==> src/rtl/player_anim_sequencer.sv <==
// Player sprite animation sequencer: picks IDLE/RUN/JUMP/DIE from gameplay
// inputs once per video frame and produces the sprite-ROM base offset.
//
// state | meaning
// IDLE  | standing still, single frame 0
// RUN   | horizontal motion, frames loop RUN_BASE..RUN_BASE+RUN_FRAMES-1
// JUMP  | airborne, frames loop JUMP_BASE..JUMP_BASE+JUMP_FRAMES-1
// DIE   | absorbing death sequence, saturates on last frame; only Reset exits
module player_anim_sequencer #(
    parameter logic [20:0] FRAME_SIZE      = 21'd3264,
    parameter int          TICKS_PER_FRAME = 4,
    parameter int          RUN_FRAMES      = 6,
    parameter int          JUMP_FRAMES     = 4,
    parameter int          DIE_FRAMES      = 3,
    parameter int          RUN_BASE        = 1,
    parameter int          JUMP_BASE       = 7,
    parameter int          DIE_BASE        = 11,
    parameter logic [20:0] LEFT_BANK       = 21'd45696
) (
    input  logic        frame_Clk,
    input  logic        Reset,
    input  logic        moving,
    input  logic        jumping,
    input  logic        dead,
    input  logic        playerDirection,
    output logic [20:0] frameOffset,
    output logic [1:0]  animState,
    output logic [2:0]  frameIndex,
    output logic        animDone
);

    typedef enum logic [1:0] {
        IDLE = 2'd0,
        RUN  = 2'd1,
        JUMP = 2'd2,
        DIE  = 2'd3
    } animState_t;

    localparam logic [3:0] TICK_LAST = 4'(TICKS_PER_FRAME - 1);
    localparam logic [2:0] RUN_LAST  = 3'(RUN_FRAMES - 1);
    localparam logic [2:0] JUMP_LAST = 3'(JUMP_FRAMES - 1);
    localparam logic [2:0] DIE_LAST  = 3'(DIE_FRAMES - 1);

    animState_t  state;
    animState_t  reqState;
    animState_t  stateNext;
    logic [3:0]  tickCnt;
    logic [3:0]  tickNext;
    logic [2:0]  idxAdvanced;
    logic [2:0]  idxNext;
    logic        dirLatch;
    logic        dirNext;
    logic        doneNext;
    logic [20:0] baseNext;
    logic [20:0] offsetNext;

    always_comb begin
        if (dead)
            reqState = DIE;
        else if (jumping)
            reqState = JUMP;
        else if (moving)
            reqState = RUN;
        else
            reqState = IDLE;
    end

    always_comb begin
        idxAdvanced = 3'd0;
        case (state)
            IDLE: idxAdvanced = 3'd0;
            RUN:  idxAdvanced = (frameIndex == RUN_LAST)  ? 3'd0 : frameIndex + 3'd1;
            JUMP: idxAdvanced = (frameIndex == JUMP_LAST) ? 3'd0 : frameIndex + 3'd1;
            DIE:  idxAdvanced = (frameIndex == DIE_LAST)  ? frameIndex : frameIndex + 3'd1;
            default: idxAdvanced = 3'd0;
        endcase
    end

    // The direction captured on the DIE entry tick stays frozen afterwards.
    always_comb begin
        stateNext = state;
        idxNext   = frameIndex;
        tickNext  = tickCnt;
        dirNext   = dirLatch;

        if (state != DIE)
            dirNext = playerDirection;

        if (state != DIE && reqState != state) begin
            stateNext = reqState;
            idxNext   = 3'd0;
            tickNext  = 4'd0;
        end else if (tickCnt == TICK_LAST) begin
            tickNext = 4'd0;
            idxNext  = idxAdvanced;
        end else begin
            tickNext = tickCnt + 4'd1;
        end
    end

    always_comb begin
        baseNext = 21'd0;
        case (stateNext)
            IDLE: baseNext = 21'd0;
            RUN:  baseNext = 21'(RUN_BASE);
            JUMP: baseNext = 21'(JUMP_BASE);
            DIE:  baseNext = 21'(DIE_BASE);
            default: baseNext = 21'd0;
        endcase
    end

    // Outputs derive from next-state values so all registers move together.
    assign doneNext   = (stateNext == DIE) && (idxNext == DIE_LAST);
    assign offsetNext = (dirNext ? LEFT_BANK : 21'd0)
                      + (baseNext + 21'(idxNext)) * FRAME_SIZE;

    always_ff @(posedge frame_Clk) begin
        if (Reset) begin
            state       <= IDLE;
            frameIndex  <= 3'd0;
            tickCnt     <= 4'd0;
            dirLatch    <= 1'b0;
            frameOffset <= 21'd0;
            animDone    <= 1'b0;
        end else begin
            state       <= stateNext;
            frameIndex  <= idxNext;
            tickCnt     <= tickNext;
            dirLatch    <= dirNext;
            frameOffset <= offsetNext;
            animDone    <= doneNext;
        end
    end

    assign animState = state;

endmodule

==> config.mk <==
export PLATFORM = asap7
export DESIGN_NAME = player_anim_sequencer
export DESIGN_NICKNAME = d
export VERILOG_FILES = /design/src/rtl/player_anim_sequencer.sv
export SDC_FILE = /design/constraint.sdc
export NUM_CORES = 1
export LEC_CHECK = 0
export BUFFER_PORTS_ARGS = -buffer_cell BUFx2_ASAP7_75t_R
export CAP_MARGIN = 20
export CORE_UTILIZATION = 31
export CORNER = BC
export DETAILED_ROUTE_END_ITERATION = 6
export SYNTH_ARGS = -nofsm -noshare
export SYNTH_HDL_FRONTEND = slang
export SYNTH_SLANG_ARGS = --single-unit
export TNS_END_PERCENT = 5
==> constraint.sdc <==
# times in ps, capacitances in fF
create_clock -name frame_Clk -period 570 [get_ports frame_Clk]
set_input_delay 114 -clock frame_Clk [delete_from_list [all_inputs] [get_ports frame_Clk]]
set_output_delay 114 -clock frame_Clk [all_outputs]
set_load 10 [all_outputs]
==> results of run 1 <==
state kept, by name (all words and copies together) (netlist names):
signal / count
frameOffset: 11
tickCnt: 4
frameIndex: 3
animState: 2
animDone: 1
dirLatch: 1
layout make-up:
type                            count  area, um2  share of cell area, %
Timing Repair Buffer               26       1.95                   6.73
Tap cell                           66       1.92                   6.63
Clock buffer                        3      0.219                  0.753
Tie cell                           10      0.437                   1.51
Sequential cell                    22       6.42                   22.1
Multi-Input combinational cell    150       16.9                   58.1
Inverter                           28       1.22                   4.22
path summary, 6_finish.rpt:
check	cells past startpoint	slack, ps	end	startpoint
hold reg to reg	1	46	tickCnt[0]	tickCnt[0]
setup / recovery	19	65	frameOffset[14]	jumping
setup reg to reg	18	93	frameOffset[14]	animState[0]
hold / removal	1	46	tickCnt[0]	tickCnt[0]
cell usage after synthesis, types with 2 or more instances:
master     n
AND4x1     4
OA22x2     2
FAx1       2
XOR2x2     3
XNOR2x2    7
OA21x2     9
AND3x1    14
OA211x2    4
AOI21x1    6
NOR2x1    11
NAND2x1   12
XNOR2x1    5
AND2x2    19
BUFx6f     3
AO211x2    2
DFFHQNx1  22
OR3x1      6
AO21x1    16
OR2x2      6
INVx1     28
OAI21x1    3
BUFx2     15
NAND3x1    2
stage by stage:
| stage | hold slack, ps | worst slack, ps | total power, W | util (%) |
|---|---|---|---|---|
| floorplan | 41.4 | 66.2 | 0.000144 | - |
| global placement | 44.2 | 30.8 | 0.000151 | 35.4 |
| detailed placement | 44.3 | 21.2 | 0.000151 | 35.4 |
| global route | 48.2 | 50.0 | 0.000179 | 35.7 |
| CTS | 45.4 | 64.7 | 0.000174 | 35.7 |
| finish | 45.6 | 64.6 | 0.000173 | 35.7 |
cell families (layout without fill, tap and decap cells):
| family | after synthesis | after routing | share of synthesized area, % |
|---|---|---|---|
| other cells | 1 | 10 | 0.168 |
| simple gates | 81 | 81 | 29.5 |
| fa+ha+maj | 2 | 2 | 1.57 |
| buf+inv | 46 | 57 | 10.6 |
| compound gates | 51 | 51 | 23.4 |
| xor+xnor | 16 | 16 | 10.2 |
| flops | 22 | 22 | 24.6 |
per-layer routing:
layer	GRT usage [%]	wire (um)	up-vias
M1	-	-	734
M2	10.6	189	918
M3	8.12	195	79
M4	1.27	36	18
M5	1.69	16	0
M6	0	0	0
M7	0	0	-
where the power goes:
group / internal [W] / total [W] / switching (W) / leakage (nW)
registers: 0.0000647 / 0.0000670 / 0.00000226 / 3.54
logic: 0.0000316 / 0.0000818 / 0.0000502 / 14.7
clock network: 0.00000724 / 0.0000244 / 0.0000172 / 0.130
total: 0.000104 / 0.000173 / 0.0000697 / 18.4
==> results.toml, run 1 <==
[setup_path]
crit_slowest_cell = "FAx1"
path_delay_family = "compound AO/OA/AOI/OAI gates"
path_cells = "BUFx2 > NOR2x1 > AO22x2 > AO221x2 > OAI21x1 > INVx1 > FAx1 > INVx1 > FAx1 > BUFx3 > INVx1 > AND2x2 > XNOR2x2 > INVx1 > OA21x2 > AO21x1 > OR3x2 > NAND3x1 > AND3x2"
end_kind = "flip-flop"
slowest_delay_ps = 68
critPathKind = "in2reg"
cp_max_fo = 11
critPathBufInv = 6
start_kind = "input pin"
required_ps = 597
crit_top_cell = "INVx1"
cp.arrival_ps = 532

[logic_synthesis]
synth-main-ff-cell = "DFFHQNx1"
async_reset_ff_share_pct = 0
syn_inst = 219
syn_area_per_cell_um2 = 0.119
yosys.area.top_type = "DFFHQNx1"
ys_types = 41
synthesis.area_um2 = 26.1
yosysWarnings = 1
synth_top_cells_by_area = "DFFHQNx1 (25%), AND2x2 (6.4%), AO21x1 (5.4%)"
synth_seq_cells = 22
synthDominantCellAreaShare_pct = 24.6
ys_seq_area_share_pct = 24.6

[power]
powerDensity_nw_per_um2 = 5970
ir_drop_uv = 1360
leakage_nw = 18.4

[route]
vias = 1749
firstDrtPassIters = 2
ant_nets = 0
wl_per_cell_um = 1.44
drt-initial-drc-count = 48
viasPerCell = 5.73
routed_wl_um = 439
drc = 0

[cells_and_area]
final_layout_size_suffix_gt1_share_pct = 38.1
fin_nets = 249
final_common_cell = "INVx1"
finalInstanceArea_um2 = 29.0
final_cell_mix = "INVx1 (28), BUFx2 (25), DFFHQNx1 (22), AND2x2 (19), AO21x1 (16)"
layout.cells.non_filler = 305
nFillCells = 423
antenna_cells = 0
area_growth_syn_to_layout_pct = 11.4

[worst_hold_path]
hold_path_class = "reg2reg"

[global_routing]
grt_max_degree = 16
grt_pass1_vias = 1644
overflow = 0
grt_usage_pct = 4.42
grt_first_pass_wirelength_um = 727

[sta]
report.final.hold_viol_count = 0
drv_slew = 0
finalCritPeriodShare_pct = 88.7
slew_headroom_pct = 75.4
period_needed_ps = 505
setup_viol = 0
tightest_slew_ps = 78.7
rsz0062_at_grt = "no"
timing.fmax_mhz = 1980
clock_skew_ps = 3.55
fin_setup_tns_ps = 0

[clock_tree]
cts_setup_buffers = 0
cts_root_buf = "BUFx2"
cts.clk_slew.worst_paths_ps = 27
htreeDepth = 1
worst_skew_pair.late_latency_ps = 36
clock_sinks = 22
cts_tree = "done"
holdBufCountCts = 0
cts_buffers = 3
clock_path_buffers = 2
cts-resized-gates = 0

[floorplan]
fp-row-count = 33
dieWidth_um = 11.2
start_util_pct = 32.1
dieArea_um2 = 125
pin_count = 33
die_h_um = 11.2
core_um2 = 81.3

[placed_design]
dpl_cell_area_um2 = 28.8
place_congestion = 0.575
dp_hpwl_um = 365
dp.cells = 302
io_buffers = 22

[flow_run]
drv_cap = 0

[outcome]
status = "complete, no violations"
(Power assumes the default switching activity.)
==> run 2: changes to the inputs <==
Settings changed: CTS_CLUSTER_DIAMETER set to 15, MAX_ROUTING_LAYER set to M5.
==> run 2 against run 1 <==
  * Fmax is 0.64% higher
  * Sequential power hardly changed
  * Die area stayed put
  * Design area shrank 0.60%
  * Clock power about the same
  * Wire length decreased by 3.4%
  * Clock skew rose by 0.37 ps
  * Worst setup slack better by 3.2 ps
  * Combinational power is 0.6% lower
  * First-iteration DRC count down 50%
  * Clock-buffer cell count stayed put
  * Critical endpoint unchanged
==> results.toml, run 2 (synthesized netlist as in run 1, its figures left out) <==
[outcome]
status = "complete, no violations"

[power]
pwr-share-comb_pct = 47.2
powerDensity_nw_per_um2 = 5980
seq_power_share_pct = 38.9
leakage_nw = 18.2
p_int_w = 0.000103
ir_drop_uv = 1350
p_switching_w = 0.0000691
swShare_pct = 40.1
power_frac_clock_pct = 14.0

[sta]
fin_setup_tns_ps = 0
timing.fmax_mhz = 1990
tightest_slew_ps = 77.7
report.final.hold_viol_count = 0
setup_viol = 0
clock_skew_ps = 3.92
finalCritPeriodShare_pct = 88.1
slew_headroom_pct = 75.7
rsz0062_at_grt = "no"
period_needed_ps = 502
drv_slew = 0

[clock_tree]
worst_skew_pair.late_latency_ps = 35
clock_sinks = 22
cts_root_buf = "BUFx2"
cts_buffers = 3
cts.clk_slew.worst_paths_ps = 27
clock_path_buffers = 2
cts_tree = "done"
holdBufCountCts = 0
cts_setup_buffers = 0
htreeDepth = 1
cts-resized-gates = 0

[cells_and_area]
antenna_cells = 0
final_common_cell = "INVx1"
area_growth_syn_to_layout_pct = 10.7
reg.largest.list = "frameOffset (11), tickCnt (4), frameIndex (3)"
final_core_util_pct = 35.5
largest_reg_flops = 11
regMostFlops = "frameOffset"
final_layout_size_suffix_gt1_share_pct = 37.6
fin_nets = 247
nFillCells = 424
final_cell_mix = "INVx1 (28), BUFx2 (25), DFFHQNx1 (22), AND2x2 (19), AO21x1 (16)"
finalInstanceArea_um2 = 28.9

[floorplan]
die_h_um = 11.2
dieArea_um2 = 125
fp-row-count = 33
core_um2 = 81.3
dieWidth_um = 11.2
start_util_pct = 32.1
pin_count = 33

[route]
drt-initial-drc-count = 24
drc = 0
vias = 1689
viasPerCell = 5.57
wl_per_cell_um = 1.40
routed_wl_um = 424
firstDrtPassIters = 2
ant_nets = 0

[setup_path]
critPathKind = "in2reg"
cp_max_fo = 11
start_kind = "input pin"
end_kind = "flip-flop"
required_ps = 596
cp.arrival_ps = 528

[worst_hold_path]
hold_path_class = "reg2reg"

[global_routing]
grt_max_degree = 16
grt_usage_pct = 5.53
overflow = 0
grt_first_pass_wirelength_um = 711
grt_pass1_vias = 1609

[placed_design]
dp_hpwl_um = 359
io_buffers = 22
dpl_cell_area_um2 = 28.6
place_congestion = 0.561

[flow_run]
drv_cap = 0
==> run 2: cell count changes in the layout (fill, tap and decap cells not counted), sizes merged <==
cell	previous run	this run
BUF	29	27
==> run 2: layer usage <==
metal | wire length [um] | GRT usage [%] | vias to the layer above
M7 | 0 | - | -
M6 | 0 | - | 0
M5 | 15 | 1.48 | 0
M4 | 24 | 0.974 | 16
M3 | 189 | 7.92 | 53
M2 | 194 | 10.3 | 887
M1 | - | - | 733
==> run 2: path summary, 6_finish.rpt <==
path	from	to	slack (ps)	depth (start not counted)
setup reg to reg	animState[0]	frameOffset[14]	96	18
hold / removal	tickCnt[0]	tickCnt[0]	46	1
hold reg to reg	tickCnt[0]	tickCnt[0]	46	1
setup / recovery	jumping	frameOffset[14]	68	19
==> run 2: critical path: stages <==
cell and delay (ps):
BUFx2 15, NOR2x1 13, AO22x2 22, AO221x2 40
NAND3x2 27, INVx1 13, FAx1 17, INVx1 14
FAx1 57, BUFx3 29, INVx1 10, AND2x2 15
XNOR2x2 24, INVx1 15, OA21x2 18, AO21x1 18
OR3x2 28, NAND3x1 14, AND3x2 21
==> run 2: power groups by stage <==
| stage | combinational (W) | clock, W | sequential, W |
|---|---|---|---|
| 2_1_floorplan | 0.0000754 | 0 | 0.0000687 |
| 3_3_place_gp | 0.0000817 | 0 | 0.0000693 |
| 3_5_place_dp | 0.0000816 | 0 | 0.0000693 |
| 4_1_cts | 0.0000818 | 0.0000247 | 0.0000670 |
| 5_1_grt | 0.0000843 | 0.0000262 | 0.0000674 |
| 6_report | 0.0000813 | 0.0000241 | 0.0000670 |
==> run 2: through the flow <==
stage | worst slack, ps | instances | hold slack, ps | power (W)
global route | 53.1 | 303 | 47.2 | 0.000178
global placement | 32.6 | 300 | 44.4 | 0.000151
detailed placement | 26.0 | 300 | 44.8 | 0.000151
CTS | 67.8 | 303 | 45.9 | 0.000174
floorplan | 66.2 | 228 | 41.4 | 0.000144
finish | 67.8 | 303 | 46.2 | 0.000172
==> run 2: final cells by class <==
cell class	count	area [um2]	share of cell area [%]
tie	10	0.437	1.52
clock buffer	3	0.219	0.758
tap	66	1.92	6.67
sequential	22	6.42	22.2
multi-input combinational	150	16.9	58.4
timing repair buffer	24	1.78	6.16
inverter	28	1.22	4.24
